This run uses the IHP SG13G2 PDK with a modified .lib file. The gates' delay, capacitance and power values were changed, so the results differ from those of the original IHP SG13G2. The other PDK files (.lef, .gds, wire RC) are unchanged.

===== src/rtl/if_pkg.sv =====
// Shared types and constants for the instruction fetch stage.
package if_pkg;

  localparam int INST_W = 32;

  // addi x0,x0,0 -- what decode sees whenever the IF/ID register is empty
  localparam logic [INST_W-1:0] NOP_INST         = 32'h0000_0013;
  localparam logic [INST_W-1:0] DEFAULT_RESET_PC = 32'h0000_0000;

  typedef enum logic [1:0] {
    REQ   = 2'd0,
    WAIT  = 2'd1,
    HOLD  = 2'd2,
    DRAIN = 2'd3
  } fetch_state_t;

endpackage


===== src/rtl/instruction_fetch_if.sv =====
// Instruction memory bus: single-outstanding request strobe with a valid-qualified response.
interface instruction_fetch_if;
  import if_pkg::*;

  logic              imem_req;
  logic [INST_W-1:0] imem_addr;
  logic              imem_rvalid;
  logic [INST_W-1:0] imem_rdata;

  modport master (
    output imem_req,
    output imem_addr,
    input  imem_rvalid,
    input  imem_rdata
  );

  modport slave (
    input  imem_req,
    input  imem_addr,
    output imem_rvalid,
    output imem_rdata
  );

endinterface


===== src/rtl/instruction_fetch_if_id_skid.sv =====
// IF/ID output register backed by a one-entry hold register so a response
// arriving while decode is stalled is never lost.
module if_id_skid
  import if_pkg::*;
#(
  parameter logic [INST_W-1:0] NOP_INST = if_pkg::NOP_INST
) (
  input  logic              clk,
  input  logic              reset,
  input  logic              flush,
  input  logic              in_valid,
  input  logic [INST_W-1:0] in_inst,
  input  logic [INST_W-1:0] in_pc,
  output logic              in_ready,
  input  logic              decode_ready,
  output logic [INST_W-1:0] inst_out,
  output logic [INST_W-1:0] pc_out,
  output logic              inst_valid,
  output logic              hold_valid
);

  logic [INST_W-1:0] hold_inst;
  logic [INST_W-1:0] hold_pc;

  assign in_ready = !inst_valid || decode_ready;

  // Flush only shapes next-cycle contents; an instruction leaving this cycle still counts as taken.
  always_ff @(posedge clk) begin
    if (reset) begin
      inst_out   <= NOP_INST;
      pc_out     <= '0;
      inst_valid <= 1'b0;
      hold_inst  <= NOP_INST;
      hold_pc    <= '0;
      hold_valid <= 1'b0;
    end else if (flush) begin
      inst_out   <= NOP_INST;
      inst_valid <= 1'b0;
      hold_valid <= 1'b0;
    end else if (in_valid && in_ready) begin
      inst_out   <= in_inst;
      pc_out     <= in_pc;
      inst_valid <= 1'b1;
    end else if (in_valid) begin
      hold_inst  <= in_inst;
      hold_pc    <= in_pc;
      hold_valid <= 1'b1;
    end else if (hold_valid && decode_ready) begin
      inst_out   <= hold_inst;
      pc_out     <= hold_pc;
      inst_valid <= 1'b1;
      hold_valid <= 1'b0;
    end else if (inst_valid && decode_ready) begin
      inst_out   <= NOP_INST;
      inst_valid <= 1'b0;
    end
  end

endmodule


===== src/rtl/instruction_fetch.sv =====
// RV32I fetch stage: owns the PC and the request FSM, feeds decode through if_id_skid.
module instruction_fetch
  import if_pkg::*;
#(
  parameter logic [INST_W-1:0] RESET_PC = DEFAULT_RESET_PC,
  parameter logic [INST_W-1:0] NOP_INST = if_pkg::NOP_INST
) (
  input  logic                clk,
  input  logic                reset,
  instruction_fetch_if.master imem,
  input  logic                decode_ready,
  input  logic                branch_taken,
  input  logic [INST_W-1:0]   branch_target,
  output logic [INST_W-1:0]   inst_out,
  output logic [INST_W-1:0]   pc_out,
  output logic                inst_valid
);

  fetch_state_t      state;
  fetch_state_t      state_next;
  logic [INST_W-1:0] pc;
  logic [INST_W-1:0] pc_next;
  logic              load_valid;
  logic              slot_free;
  logic              hold_valid;

  always_ff @(posedge clk) begin
    if (reset) begin
      state <= REQ;
      pc    <= RESET_PC;
    end else begin
      state <= state_next;
      pc    <= pc_next;
    end
  end

  // A redirect from REQ or a response-less WAIT leaves a request in flight, so it must be drained.
  always_comb begin
    state_next = state;
    pc_next    = pc;
    if (branch_taken) begin
      pc_next = branch_target & ~32'h3;
      unique case (state)
        REQ:     state_next = DRAIN;
        WAIT:    state_next = imem.imem_rvalid ? REQ : DRAIN;
        HOLD:    state_next = REQ;
        DRAIN:   state_next = imem.imem_rvalid ? REQ : DRAIN;
        default: state_next = REQ;
      endcase
    end else begin
      unique case (state)
        REQ:     state_next = WAIT;
        WAIT: begin
          if (imem.imem_rvalid) begin
            pc_next    = pc + 32'd4;
            state_next = slot_free ? REQ : HOLD;
          end
        end
        HOLD: begin
          if (decode_ready || !hold_valid) state_next = REQ;
        end
        DRAIN: begin
          if (imem.imem_rvalid) state_next = REQ;
        end
        default: state_next = REQ;
      endcase
    end
  end

  always_comb begin
    imem.imem_req  = (state == REQ) && !reset;
    imem.imem_addr = pc;
    load_valid     = (state == WAIT) && imem.imem_rvalid && !branch_taken;
  end

  if_id_skid #(
    .NOP_INST (NOP_INST)
  ) u_skid (
    .clk          (clk),
    .reset        (reset),
    .flush        (branch_taken),
    .in_valid     (load_valid),
    .in_inst      (imem.imem_rdata),
    .in_pc        (pc),
    .in_ready     (slot_free),
    .decode_ready (decode_ready),
    .inst_out     (inst_out),
    .pc_out       (pc_out),
    .inst_valid   (inst_valid),
    .hold_valid   (hold_valid)
  );

endmodule

===== src/flat_wrapper.sv =====
// flat-port wrapper written by rule: the top's interface ports become plain ports
module instruction_fetch_flat import if_pkg::*;
#(
  parameter logic [INST_W-1:0] RESET_PC = DEFAULT_RESET_PC,
  parameter logic [INST_W-1:0] NOP_INST = if_pkg::NOP_INST
)
  (clk, reset, decode_ready, branch_taken, branch_target, inst_out, pc_out, inst_valid, imem_imem_req, imem_imem_addr, imem_imem_rvalid, imem_imem_rdata);
  instruction_fetch_if imem_i ();
  input  logic clk;
  input  logic reset;
  input  logic decode_ready;
  input  logic branch_taken;
  input  logic [INST_W-1:0] branch_target;
  output logic [INST_W-1:0] inst_out;
  output logic [INST_W-1:0] pc_out;
  output logic inst_valid;
  output wire logic [$bits(imem_i.imem_req)-1:0] imem_imem_req;
  output wire logic [$bits(imem_i.imem_addr)-1:0] imem_imem_addr;
  input wire logic [$bits(imem_i.imem_rvalid)-1:0] imem_imem_rvalid;
  input wire logic [$bits(imem_i.imem_rdata)-1:0] imem_imem_rdata;
  assign imem_imem_req = imem_i.imem_req;
  assign imem_imem_addr = imem_i.imem_addr;
  assign imem_i.imem_rvalid = imem_imem_rvalid;
  assign imem_i.imem_rdata = imem_imem_rdata;
  instruction_fetch #(.RESET_PC(RESET_PC), .NOP_INST(NOP_INST)) u_core (.clk(clk), .reset(reset), .imem(imem_i), .decode_ready(decode_ready), .branch_taken(branch_taken), .branch_target(branch_target), .inst_out(inst_out), .pc_out(pc_out), .inst_valid(inst_valid));
endmodule

===== config.mk =====
export PLATFORM = ihp-sg13g2
export DESIGN_NAME = instruction_fetch_flat
export DESIGN_NICKNAME = d
export VERILOG_FILES = /design/src/rtl/if_pkg.sv /design/src/rtl/instruction_fetch_if.sv /design/src/rtl/instruction_fetch_if_id_skid.sv /design/src/rtl/instruction_fetch.sv /design/src/flat_wrapper.sv
export SDC_FILE = /design/constraint.sdc
export NUM_CORES = 1
export LEC_CHECK = 0
export ABC_AREA = 1
export BUFFER_PORTS_ARGS = -buffer_cell sg13g2_buf_2
export CORE_MARGIN = 22
export CORE_UTILIZATION = 55
export CTS_CLUSTER_SIZE = 6
export DETAILED_ROUTE_END_ITERATION = 8
export HOLD_SLACK_MARGIN = 0.08
export LIB_FILES = /design/modified/sg13g2_stdcell_typ_1p20V_25C.lib
export PLACE_DENSITY_LB_ADDON = 0.3
export SETUP_SLACK_MARGIN = 0.15
export SLEW_MARGIN = 20
export SYNTH_ARGS = -nofsm -noshare
export SYNTH_HDL_FRONTEND = slang
export SYNTH_HIERARCHICAL = 1
export SYNTH_SLANG_ARGS = --single-unit

===== constraint.sdc =====
create_clock -name clk -period 4.8 [get_ports clk]
set_input_delay 0.24 -clock clk [delete_from_list [all_inputs] [get_ports clk]]
set_output_delay 0.24 -clock clk [all_outputs]
set_load 0.01 [all_outputs]

===== ihp-sg13g2_excerpts/config.mk =====
# Some lines of ihp-sg13g2/config.mk
# A value set with ?= is a default, which the design's own settings replace.
export DONT_USE_CELLS += \
sg13g2_lgcp_1 \
sg13g2_sighold \
sg13g2_slgcp_1 \
sg13g2_dfrbp_2
export IO_PLACER_V ?= Metal2
export IO_PLACER_H ?= Metal3
export CORE_MARGIN ?= 17.5
export PLACE_DENSITY ?= 0.65
export MIN_ROUTING_LAYER    ?= Metal2
export MAX_ROUTING_LAYER    ?= Metal5

===== ihp-sg13g2_excerpts/tech.lef =====
# Some lines of ihp-sg13g2/lef/sg13g2_tech.lef
LAYER Metal2
  TYPE ROUTING ;
  DIRECTION VERTICAL ;
  PITCH 0.48 ;
  WIDTH 0.20 ;
END Metal2
LAYER Metal3
  TYPE ROUTING ;
  DIRECTION HORIZONTAL ;
  PITCH 0.42 ;
  WIDTH 0.20 ;
END Metal3
LAYER Metal4
  TYPE ROUTING ;
  DIRECTION VERTICAL ;
  PITCH 0.48 ;
  WIDTH 0.20 ;
END Metal4
LAYER Metal5
  TYPE ROUTING ;
  DIRECTION HORIZONTAL ;
  PITCH 0.42 ;
  WIDTH 0.20 ;
END Metal5
# Some lines of ihp-sg13g2/lef/sg13g2_stdcell.lef
SITE CoreSite
  CLASS CORE ;
  SIZE 0.48 BY 3.78 ;
END CoreSite

===== ihp-sg13g2_excerpts/setRC.tcl =====
# Some lines of ihp-sg13g2/setRC.tcl
# kohm/um and pF/um, for estimates until the routed wires are extracted.
set_layer_rc -layer Metal2 -resistance 2.53519E-03 -capacitance 1.69121E-04
set_layer_rc -layer Metal3 -resistance 1.54329E-03 -capacitance 1.82832E-04
set_layer_rc -layer Metal4 -resistance 6.31424E-04 -capacitance 1.66454E-04
set_layer_rc -layer Metal5 -resistance 6.84051E-04 -capacitance 8.57431E-05
set_wire_rc -signal -resistance 2.07259E-03 -capacitance 1.73072E-04
set_wire_rc -clock -resistance 2.48603E-03 -capacitance 1.44812E-04

===== ihp-sg13g2_excerpts/modified/cells.lib =====
/* Modified .lib (not the original IHP SG13G2 values) */
/* Excerpt of the modified library that the flow read. Cells: for some kinds of gate, the type with
   the most instances after synthesis. Some cells of the worst setup path after synthesis are
   included. Some of that path's arcs have their delay table, with only the index points near the
   path's slews and loads. Further tables are examples, with their first few index points only.
   Other cells, attributes and tables are omitted. */
/* /design/modified/sg13g2_stdcell_typ_1p20V_25C.lib (modified) */
library (sg13g2_stdcell_typ_1p20V_25C) {
  delay_model : table_lookup;
  capacitive_load_unit (1,pf);
  leakage_power_unit : "1pW";
  time_unit : "1ns";
  voltage_unit : "1V";
  nom_voltage : 1.2;
  power_lut_template (POWER_7x7ds1) {
    variable_1 : input_transition_time;
    variable_2 : total_output_net_capacitance;
  }
  lu_table_template (TIMING_DELAY_7x7ds1) {
    variable_1 : input_net_transition;
    variable_2 : total_output_net_capacitance;
  }
  power_lut_template (passive_POWER_7x1ds1) {
    variable_1 : input_transition_time;
  }
  cell (sg13g2_a21oi_2) {
    area : 14.5152;
    cell_leakage_power : 464.76;
    pin (Y) {
      direction : "output";
      function : "!((A1*A2)+B1)";
      timing () {
        related_pin : "A1";
        timing_sense : negative_unate;
        timing_type : combinational;
        cell_rise (TIMING_DELAY_7x7ds1) {
          index_1 ("0.0186, 0.0966, 0.174");
          index_2 ("0.001, 0.0468, 0.078");
          values ( \
            "0.0328707, 0.13746, 0.207132", \
            "0.0518194, 0.162388, 0.232413", \
            "0.0617845, 0.183276, 0.254182" \
          );
        }
      }
    }
    pin (A1) {
      direction : "input";
      capacitance : 0.00494108;
    }
    pin (A2) {
      direction : "input";
      capacitance : 0.00516824;
    }
    pin (B1) {
      direction : "input";
      capacitance : 0.00479409;
    }
  }
  cell (sg13g2_buf_8) {
    area : 23.5872;
    cell_leakage_power : 955.912;
    pin (X) {
      direction : "output";
      function : "A";
      timing () {
        related_pin : "A";
        timing_sense : positive_unate;
        timing_type : combinational;
        cell_rise (TIMING_DELAY_7x7ds1) {
          index_1 ("0.0186, 0.0966");
          index_2 ("0.001, 0.1872");
          values ( \
            "0.0659271, 0.151879", \
            "0.110541, 0.19788" \
          );
        }
      }
    }
    pin (A) {
      direction : "input";
      capacitance : 0.00728091;
    }
  }
  cell (sg13g2_dfrbpq_1) {
    area : 48.9888;
    cell_leakage_power : 1240.55;
    pin (Q) {
      direction : "output";
      function : "IQ";
      timing () {
        related_pin : "CLK";
        timing_sense : non_unate;
        timing_type : rising_edge;
        cell_rise (TIMING_DELAY_7x7ds1) {
          index_1 ("0.0186, 0.0966");
          index_2 ("0.039, 0.0648");
          values ( \
            "0.18541, 0.235719", \
            "0.212194, 0.262252" \
          );
        }
      }
    }
    pin (CLK) {
      direction : "input";
      capacitance : 0.00307434;
      internal_power () {
        rise_power (passive_POWER_7x1ds1) {
          index_1 ("0.0186, 0.0966, 0.174");
          values ( \
            "0.0129248, 0.0124728, 0.0125037" \
          );
        }
      }
    }
    pin (D) {
      direction : "input";
      capacitance : 0.00157578;
    }
    pin (RESET_B) {
      direction : "input";
      capacitance : 0.00564619;
    }
    ff (IQ,IQN) {
      clear : "RESET_B'";
      clocked_on : "CLK";
      next_state : "D";
    }
  }
  cell (sg13g2_inv_1) {
    area : 5.4432;
    cell_leakage_power : 77.4939;
    pin (Y) {
      direction : "output";
      function : "!(A)";
      timing () {
        related_pin : "A";
        timing_sense : negative_unate;
        timing_type : combinational;
        cell_fall (TIMING_DELAY_7x7ds1) {
          index_1 ("0.0186, 0.0966, 0.174");
          index_2 ("0.001, 0.0234");
          values ( \
            "0.0157082, 0.0569971", \
            "0.0313505, 0.0931015", \
            "0.0398214, 0.119997" \
          );
        }
      }
    }
    pin (A) {
      direction : "input";
      capacitance : 0.00289612;
    }
  }
  cell (sg13g2_inv_8) {
    area : 18.144;
    pin (Y) {
      direction : "output";
      function : "!(A)";
      timing () {
        related_pin : "A";
        timing_sense : negative_unate;
        timing_type : combinational;
        cell_fall (TIMING_DELAY_7x7ds1) {
          index_1 ("0.0966, 0.174");
          index_2 ("0.001, 0.1872");
          values ( \
            "0.024557, 0.0931299", \
            "0.0305886, 0.119947" \
          );
        }
      }
    }
    pin (A) {
      direction : "input";
      capacitance : 0.0226752;
    }
  }
  cell (sg13g2_nand2_1) {
    area : 7.2576;
    cell_leakage_power : 129.993;
    pin (Y) {
      direction : "output";
      function : "!(A*B)";
      internal_power () {
        related_pin : "B";
        rise_power (POWER_7x7ds1) {
          index_1 ("0.0186, 0.0966, 0.174");
          index_2 ("0.001, 0.0234, 0.039");
          values ( \
            "0.0017647, 0.00189817, 0.00187584", \
            "0.00162669, 0.00177502, 0.00177972", \
            "0.00173194, 0.00171923, 0.0017528" \
          );
        }
      }
    }
    pin (A) {
      direction : "input";
      capacitance : 0.00291479;
    }
    pin (B) {
      direction : "input";
      capacitance : 0.0030079;
    }
  }
  cell (sg13g2_nand3_1) {
    area : 9.072;
    pin (Y) {
      direction : "output";
      function : "!(A*B*C)";
      timing () {
        related_pin : "A";
        timing_sense : negative_unate;
        timing_type : combinational;
        cell_fall (TIMING_DELAY_7x7ds1) {
          index_1 ("0.0186, 0.0966, 0.174");
          index_2 ("0.001, 0.0234");
          values ( \
            "0.0342651, 0.14059", \
            "0.0541481, 0.169323", \
            "0.0667939, 0.196817" \
          );
        }
      }
    }
    pin (A) {
      direction : "input";
      capacitance : 0.00290857;
    }
    pin (B) {
      direction : "input";
      capacitance : 0.00303958;
    }
    pin (C) {
      direction : "input";
      capacitance : 0.00300896;
    }
  }
  cell (sg13g2_nor2_1) {
    area : 7.2576;
    cell_leakage_power : 137.653;
    pin (Y) {
      direction : "output";
      function : "!(A+B)";
      internal_power () {
        related_pin : "B";
        rise_power (POWER_7x7ds1) {
          index_1 ("0.0186, 0.0966, 0.174");
          index_2 ("0.001, 0.0234, 0.039");
          values ( \
            "0.00145998, 0.00173305, 0.00173469", \
            "0.00140546, 0.0015675, 0.00159072", \
            "0.00150617, 0.00155305, 0.00156549" \
          );
        }
      }
    }
    pin (A) {
      direction : "input";
      capacitance : 0.00246295;
    }
    pin (B) {
      direction : "input";
      capacitance : 0.00236444;
    }
  }
  cell (sg13g2_nor2_2) {
    area : 10.8864;
    pin (Y) {
      direction : "output";
      function : "!(A+B)";
      timing () {
        related_pin : "B";
        timing_sense : negative_unate;
        timing_type : combinational;
        cell_rise (TIMING_DELAY_7x7ds1) {
          index_1 ("0.0186, 0.0966, 0.174, 0.3294");
          index_2 ("0.001, 0.0234");
          values ( \
            "0.0239169, 0.0764742", \
            "0.0397204, 0.102596", \
            "0.0478524, 0.124442", \
            "0.0591301, 0.157848" \
          );
        }
      }
    }
    pin (A) {
      direction : "input";
      capacitance : 0.00470069;
    }
    pin (B) {
      direction : "input";
      capacitance : 0.0045395;
    }
  }
  cell (sg13g2_nor3_2) {
    area : 16.3296;
    pin (Y) {
      direction : "output";
      function : "!(A+B+C)";
      timing () {
        related_pin : "A";
        timing_sense : negative_unate;
        timing_type : combinational;
        cell_rise (TIMING_DELAY_7x7ds1) {
          index_1 ("0.0186, 0.0966");
          index_2 ("0.001, 0.0468");
          values ( \
            "0.0537617, 0.211375", \
            "0.0730656, 0.232441" \
          );
        }
      }
    }
    pin (A) {
      direction : "input";
      capacitance : 0.00466535;
    }
    pin (B) {
      direction : "input";
      capacitance : 0.00465896;
    }
    pin (C) {
      direction : "input";
      capacitance : 0.0045132;
    }
  }
  cell (sg13g2_o21ai_1) {
    area : 9.072;
    cell_leakage_power : 265.944;
    pin (Y) {
      direction : "output";
      function : "!((A1+A2)*B1)";
      timing () {
        related_pin : "A1";
        timing_sense : negative_unate;
        timing_type : combinational;
        cell_rise (TIMING_DELAY_7x7ds1) {
          index_1 ("0.0186, 0.0966, 0.174");
          index_2 ("0.001, 0.0234, 0.039");
          values ( \
            "0.0621626, 0.207973, 0.307815", \
            "0.0886739, 0.23811, 0.338215", \
            "0.105912, 0.263901, 0.364373" \
          );
        }
      }
    }
    pin (A1) {
      direction : "input";
      capacitance : 0.00306811;
    }
    pin (A2) {
      direction : "input";
      capacitance : 0.00303995;
    }
    pin (B1) {
      direction : "input";
      capacitance : 0.00292076;
    }
  }
  cell (sg13g2_tiehi) {
    area : 7.2576;
    cell_leakage_power : 109.164;
    pin (L_HI) {
      direction : "output";
      function : "1";
    }
  }
  cell (sg13g2_xnor2_1) {
    area : 14.5152;
    cell_leakage_power : 325.261;
    pin (Y) {
      direction : "output";
      function : "!(A^B)";
      timing () {
        related_pin : "A";
        timing_sense : non_unate;
        timing_type : combinational;
        cell_rise (TIMING_DELAY_7x7ds1) {
          index_1 ("0.0186, 0.0966, 0.174");
          index_2 ("0.001, 0.0234, 0.039");
          values ( \
            "0.0440608, 0.150996, 0.223841", \
            "0.0663696, 0.177052, 0.250192", \
            "0.0802282, 0.199557, 0.273329" \
          );
        }
      }
    }
    pin (A) {
      direction : "input";
      capacitance : 0.0059591;
    }
    pin (B) {
      direction : "input";
      capacitance : 0.00539361;
    }
  }
}

Results with the modified .lib:
# Yosys cells after proc, flatten, opt, wreduce, memory -nomap -nowiden
# Index checks and enable logic that the tools add are counted.
# W data, S select, Z words.
[op_classes] muxes=24 n_eq_ne=7 reduce_logical=27 n_bitwise=2 add_sub_neg=1
[op_table] op="$mux W32" n=10
[op_table] op="$add A32 B3 Y32 const B" n=1
[op_table] op="$mux W2" n=6
[op_table] op="$reduce_and A3 Y1" n=3
[op_table] op="$pmux W2 S4" n=1
[op_table] op="$reduce_and A2 Y1" n=4
[op_table] op="$reduce_bool A2 Y1" n=4
[op_table] op="$logic_and A1 B1 Y1" n=6
[op_table] op="$mux W1" n=6
[op_table] op="$ne A3 B3 Y1 const B" n=2
[op_table] op="$pmux W2 S3" n=1
[op_table] op="$eq A2 B2 Y1 const B" n=2
[op_table] op="$logic_not A1 Y1" n=4
[op_table] op="$reduce_or A2 Y1" n=2
[op_table] op="$ne A3 B2 Y1 const B" n=1
[op_table] op="$reduce_bool A3 Y1" n=1
[op_table] op="$eq A2 B1 Y1 const B" n=1
[op_table] op="$logic_not A2 Y1" n=1
[op_table] op="$logic_or A1 B1 Y1" n=2
[op_table] op="$ne A2 B1 Y1 const B" n=1
[op_table] op="$not A1 Y1" n=2
[word_totals] reg_bits=164 in_bits=69 word_cells=70

# Depth between registers and ports, before layout
[depth] depth_word=6 mapped_depth=17

# Modules after synthesis
# Netlist, hierarchy kept.
[modules_own_cells] mod="if_id_skid" area_per_inst_um2=12967.5 instances=1 cells_per_inst=856
[modules_own_cells] mod="instruction_fetch" area_per_inst_um2=3597.7 instances=1 cells_per_inst=262

# Least setup slack after synthesis
# OpenSTA, ideal clock, no wires.
[synth_timing] path_kind="flip-flop to flip-flop" start="register u_core.pc[4] (netlist: u_core/imem.imem_addr[4])" end="register u_core.pc[28] (netlist: u_core/imem.imem_addr[28])" stages_incl_launch_ff=18 setup_ps=83 arrival_ps=1461 required_ps=4717 setup_slack_ps=3256 n_path_buf=0 path_cell_list="dfrbpq_1 inv_8 nor3_2 nand4_1 nor3_2 nand4_1 nor3_2 nand3_1 nor3_2 nand3_1 nor3_2 nand3_1 nor2_2 inv_1 nor2_2 nand2b_1 nand2_2 a21oi_2"
[synth_between] elab_chain_len=4
[synth_rtl] element="from (decl)" line_no="instruction_fetch.sv:21" rtl="logic [INST_W-1:0] pc;"
[synth_rtl] element="from (signal assigned)" line_no="instruction_fetch.sv:33" rtl="pc <= pc_next;"
[synth_rtl] element="$add A32 B3 Y32" line_no="instruction_fetch.sv:55" rtl="pc_next = pc + 32'd4;"
[synth_rtl] element="$mux W32" line_no="instruction_fetch.sv:54" rtl="if (imem.imem_rvalid) begin"
[synth_rtl] element="$mux W32" line_no="instruction_fetch.sv:51" rtl="unique case (state)"
[synth_rtl] element="$mux W32" line_no="instruction_fetch.sv:41" rtl="if (branch_taken) begin"
# Every way passes these cells. The select of a mux whose other input is x is not followed.
# A chain may end at the register's enable or synchronous reset.

# Worst setup path in the final report
[layout_timing] start="input imem_imem_rvalid" end="register u_core.u_skid.pc_out[3]"
[layout_between] elab_chain_len=5
[layout_rtl] element="from (decl)" line_no="flat_wrapper.sv:19" rtl="input wire logic [$bits(imem_i.imem_rvalid)-1:0] imem_imem_rvalid;"
[layout_rtl] element="$logic_and A1 B1 Y1 (*) (2 in series)" line_no="instruction_fetch.sv:73" rtl="load_valid = (state == WAIT) && imem.imem_rvalid && !branch_taken;"
[layout_rtl] element="net u_core.load_valid" line_no="instruction_fetch.sv:23" rtl="logic load_valid;"
[layout_rtl] element="$logic_and A1 B1 Y1" line_no="instruction_fetch_if_id_skid.sv:40" rtl="end else if (in_valid && in_ready) begin"
[layout_rtl] element="$ne A2 B1 Y1 (no line) or $reduce_bool A2 Y1 (tied branches)"
[layout_rtl] element="$reduce_and A3 Y1 (no line)"
[layout_rtl] element="to (signal assigned)" line_no="instruction_fetch_if_id_skid.sv:42" rtl="pc_out <= in_pc;"
[layout_rtl] element="to (signal assigned)" line_no="instruction_fetch_if_id_skid.sv:50" rtl="pc_out <= hold_pc;"
[layout_rtl] element="to (decl)" line_no="instruction_fetch_if_id_skid.sv:17" rtl="output logic [INST_W-1:0] pc_out,"
# Mark *: on every way through the listed nets, which the timed path passes. The rest lies on a longest branch.

# Use of the excerpt's cells after synthesis
[synth_cell_usage] cell="nor2_1" n=217 area_um2=1574.9
[synth_cell_usage] cell="dfrbpq_1" n=162 area_um2=7936.2
[synth_cell_usage] cell="nand2_1" n=151 area_um2=1095.9
[synth_cell_usage] cell="inv_1" n=135 area_um2=734.8
[synth_cell_usage] cell="o21ai_1" n=71 area_um2=644.1
[synth_cell_usage] cell="a21oi_2" n=52 area_um2=754.8
[synth_cell_usage] cell="buf_8" n=30 area_um2=707.6
[synth_cell_usage] cell="nand3_1" n=15 area_um2=136.1
[synth_cell_usage] cell="nor2_2" n=9 area_um2=98.0
[synth_cell_usage] cell="nor3_2" n=6 area_um2=98.0
[synth_cell_usage] cell="xnor2_1" n=2 area_um2=29.0
[synth_cell_usage] cell="tiehi" n=2 area_um2=14.5
[synth_cell_usage] cell="inv_8" n=1 area_um2=18.1
[synth_cell_usage] cell="types not in the excerpt (18)" n=265 area_um2=2723.1
[synth_cell_usage] cell="total" n=1118 area_um2=16565.2

# Slew, load and delay along the worst setup path after synthesis
# OpenSTA, ideal clock, no wires.
[synth_launch] path_kind="flip-flop to flip-flop" launch_clock_arrival_ns=0.0000
[synth_path_arcs] cell="dfrbpq_1" pins="CLK->Q" edges="rise->rise" input_transition_ns=0.0000 load_pF=0.0467 arc_delay_ns=0.1941
[synth_path_arcs] cell="inv_8" pins="A->Y" edges="rise->fall" input_transition_ns=0.1376 load_pF=0.0072 arc_delay_ns=0.0304
[synth_path_arcs] cell="nor3_2" pins="A->Y" edges="fall->rise" input_transition_ns=0.0214 load_pF=0.0083 arc_delay_ns=0.0795
[synth_path_arcs] cell="nand4_1" pins="A->Y" edges="rise->fall" input_transition_ns=0.0704 load_pF=0.0096 arc_delay_ns=0.1128
[synth_path_arcs] cell="nor3_2" pins="C->Y" edges="fall->rise" input_transition_ns=0.1130 load_pF=0.0088 arc_delay_ns=0.0844
[synth_path_arcs] cell="nand4_1" pins="A->Y" edges="rise->fall" input_transition_ns=0.0804 load_pF=0.0114 arc_delay_ns=0.1274
[synth_path_arcs] cell="nor3_2" pins="C->Y" edges="fall->rise" input_transition_ns=0.1279 load_pF=0.0108 arc_delay_ns=0.0940
[synth_path_arcs] cell="nand3_1" pins="A->Y" edges="rise->fall" input_transition_ns=0.0904 load_pF=0.0096 arc_delay_ns=0.0963
[synth_path_arcs] cell="nor3_2" pins="C->Y" edges="fall->rise" input_transition_ns=0.0863 load_pF=0.0083 arc_delay_ns=0.0773
[synth_path_arcs] cell="nand3_1" pins="A->Y" edges="rise->fall" input_transition_ns=0.0751 load_pF=0.0096 arc_delay_ns=0.0917
[synth_path_arcs] cell="nor3_2" pins="C->Y" edges="fall->rise" input_transition_ns=0.0848 load_pF=0.0109 arc_delay_ns=0.0860
[synth_path_arcs] cell="nand3_1" pins="A->Y" edges="rise->fall" input_transition_ns=0.0863 load_pF=0.0135 arc_delay_ns=0.1150
[synth_path_arcs] cell="nor2_2" pins="B->Y" edges="fall->rise" input_transition_ns=0.1087 load_pF=0.0111 arc_delay_ns=0.0704
[synth_path_arcs] cell="inv_1" pins="A->Y" edges="rise->fall" input_transition_ns=0.0597 load_pF=0.0044 arc_delay_ns=0.0319
[synth_path_arcs] cell="nor2_2" pins="B->Y" edges="fall->rise" input_transition_ns=0.0221 load_pF=0.0073 arc_delay_ns=0.0394
[synth_path_arcs] cell="nand2b_1" pins="A_N->Y" edges="rise->rise" input_transition_ns=0.0374 load_pF=0.0060 arc_delay_ns=0.0583
[synth_path_arcs] cell="nand2_2" pins="B->Y" edges="rise->fall" input_transition_ns=0.0312 load_pF=0.0050 arc_delay_ns=0.0361
[synth_path_arcs] cell="a21oi_2" pins="A1->Y" edges="fall->rise" input_transition_ns=0.0273 load_pF=0.0016 arc_delay_ns=0.0363
[synth_path_end] arrival_ns=1.4615 required_ns=4.7172 setup_slack_ns=3.2557

Results with the modified .lib:
==> summary.md <==
| Metric | Value |
|---|---|
| Outcome | finished with violations |
| Failing checks | max-fanout violations |
| Layout net count | 1661 |
| # Taps | 0 |
| Slew Viols, Final | 0 |
| DR WL/cell | 22.0 um |
| Starting DRT DRC Count | 401 |
| Gr ovfl total | 0 |
| RSZ-0062 raised after global routing | no |
| Fin util | 72.3% |
| Fill count | 1431 |
| Clk slew on worst S/H paths | 0.03 ns |
| Maximum vdd drop | 5.42 mV |
| Worst endpoint data arrival time | 2.81 ns |
| Critical path class | input port to flop |
| Metal2 wire length | 19500 um |
| Initial Utilization | 56.2% |
| Vias in the first global route | 8352 |
| Reg2Reg Setup Slack | 2.53 ns |
| Ant. Diodes | 0 |
| Total track usage | 9.92% |
| Top cell type's share of synthesized area | 47.9% |
| Synth Area per Inst | 14.8 um^2 |
| Hold Violations, Final | 0 |
| Row cnt | 45 |
| Vias/cell | 5.27 |
| GPL Wtd Cong | 0.548 |
| Resized cells post-CTS | 0 |
| Final setup margin | 2.33 ns |
| Psw | 0.000568 W |
| Final hold slack | 0.124 ns |
| IO buf count | 162 |
| First-pass GRT wire length | 55300 um |
| Most common cell after layout, fill and taps aside | nor2_1 |
| Layout area overhead | 28.7% |
| Largest net degree at the start of global routing | 17 |
| Clock insertion delay at the later pin of the skew report | 0.42 ns |
| Drt drc | 0 |
| Static leakage power | 1180 nW |
| CTS Root Cell | buf_8 |
| Metal3 WL | 14300 um |
| WP data required | 5.14 ns |
| # setup viols final | 0 |
| CTS H-Tree Depth | 5 |
| Post-Synthesis Cell Area | 0.0166 mm^2 |
| Core box area | 0.0295 mm^2 |
| Clock sinks | 162 |
| Synth warn | 5 |
| Routed Antenna Nets | 0 |
| Worst Path Max Fanout | 8 |
| Min-delay worst type | input port to flop |
| P_int | 0.00299 W |
| Commonest cells after routing, fill and taps aside | 217 x nor2_1, 163 x buf_2, 162 x dfrbpq_1, 162 x tiehi, 151 x nand2_1 |
| Tmin final | 2.47 ns |
| Power density cells | 167 mW/mm^2 |
| CTS tree | built |
| Fmax | 0.405 GHz |
| Switching fraction of total power | 15.9% |
| #FFs+latches synth | 162 |
| Clock Tree Buf Depth | 3 |
| Metal4 wire length | 1210 um |
| Startpoint types | input port |
| Final period utilization | 51.5% |
| WL final | 35100 um |
| Reg power frac | 61.3% |
| Num CTS Buffers | 49 |
| Critical Path Sink Type | flop |
| Top cells by area, synth | dfrbpq_1 48%, nor2_1 9.5%, nand2_1 6.6% |
| Slew headroom | 82.6% |
| Clk pwr share | 33.4% |
| Pre-antenna DRT Iters | 5 |
| Total Neg Setup Slack | 0 ns |
| Main synth FF type | dfrbpq_1 |
| Cells after synthesis | 1118 |
| Max-cap viol count | 0 |
| Initial antenna violation count | 0 |
| Die Wd | 218 um |
| Max-fanout violation count | 1 |
| Ports | 167 |
| Clock skew | 0.00598 ns |
| Die Height | 218 um |
| Die area | 0.0473 mm^2 |
| Routed vias | 8386 |
| Area leader, netlist | dfrbpq_1 |
| Sequential-to-total area share from yosys stat | 47.9% |
| HPWL after detailed placement | 25900 um |
| Post-place setup slack | 2.43 ns |
| Comb pwr share | 5.3% |
| Fraction of layout cells with a size suffix above 1 | 18.2% |
| Synth unique cells | 31 |
| Worst-margin pin slew | 0.436 ns |
-- synth_stat cells, types with 4 or more instances --
cell      number
nand3_1       15
a22oi_1        7
nor2_1       217
o21ai_1       71
nand2_2        5
dfrbpq_1     162
buf_4          4
nand2b_1      42
nor2_2         9
a21oi_2       52
buf_1         28
buf_16         6
a221oi_1      17
nor2b_1       38
inv_1        135
buf_8         30
nand2_1      151
nor3_2         6
nor3_1        71
a21oi_1       36
-- flip-flops by register name, summed over array words and instances (netlist names) --
register                  count
u_core/imem.imem_addr        30
u_core/state                  2
u_core/u_skid/hold_inst      32
u_core/u_skid/hold_pc        32
u_core/u_skid/hold_valid      1
u_core/u_skid/inst_out       32
u_core/u_skid/inst_valid      1
u_core/u_skid/pc_out         32
-- critical path: stages --
cell	delay (ns)
dlygate4sd3_1	0.44
buf_2	0.11
inv_1	0.02
nor3_1	0.33
inv_1	0.12
nor2_1	0.14
inv_2	0.07
nor2_1	0.19
buf_2	0.23
buf_1	0.18
buf_1	0.17
buf_1	0.17
buf_1	0.22
nor2_1	0.05
nor3_1	0.09
nor2_1	0.03
-- final timing paths --
path	startpoint	end	cells after the start
max	imem_imem_rvalid	u_core/u_skid/pc_out[3]	16
min	branch_taken	u_core/u_skid/hold_inst[1]	5
max reg2reg	u_core/state[0]	u_core/u_skid/pc_out[3]	14
min reg2reg	u_core/u_skid/hold_inst[11]	u_core/u_skid/hold_inst[11]	2
-- power groups by stage --
stage	combinational (W)	sequential [W]	clock, W
2_1_floorplan	0.000100	0.00221	0
3_3_place_gp	0.000154	0.00221	0
3_5_place_dp	0.000157	0.00221	0
4_1_cts	0.000185	0.00219	0.00120
5_1_grt	0.000212	0.00219	0.00127
6_report	0.000189	0.00219	0.00119
-- cells by family (layout without fill, tap and decap cells) --
group / count (synthesis) / count (layout) / synth area share (%)
AND/OR/NAND/NOR: 558 / 558 / 27.0
buffers and inverters: 208 / 517 / 12.2
AO/OA/AOI/OAI: 183 / 183 / 12.4
flip-flops: 162 / 162 / 47.9
XOR/XNOR: 4 / 4 / 0.350
other: 3 / 168 / 0.131
-- timing repair --
item                                    4_1_cts  5_1_grt
endpoints found under the setup margin        0        0
endpoints found under the hold margin        97        0
hold buffers                                 67        0
setup buffers                                 0        0
-- metrics by stage --
stage	instances	total power, W	cell area, um^2
final	1592	0.00356	21300
after global routing	1592	0.00367	21300
after CTS	1592	0.00357	21300
after detailed placement	1474	0.00236	18700
after global placement	1474	0.00236	18700
after floorplan	1283	0.00231	17800
-- layout make-up --
cell class	instances	area [um^2]	share of cell area (%)
clock buffers	51	1530	7.19
repair buffers	327	3280	15.4
tie cells	168	1220	5.72
multi-input cells	745	6580	30.9
inverters	139	778	3.65
flip-flops and latches	162	7940	37.2
-- routing by layer --
metal,share of wire (%),vias to the layer above,global-route usage [%]
Metal5,0,-,0
Metal4,3.5,0,0.279
Metal3,41,231,14.6
Metal2,56,3702,26.2
Metal1,-,4453,-
No activity file was read; power rests on OpenSTA's default activity.
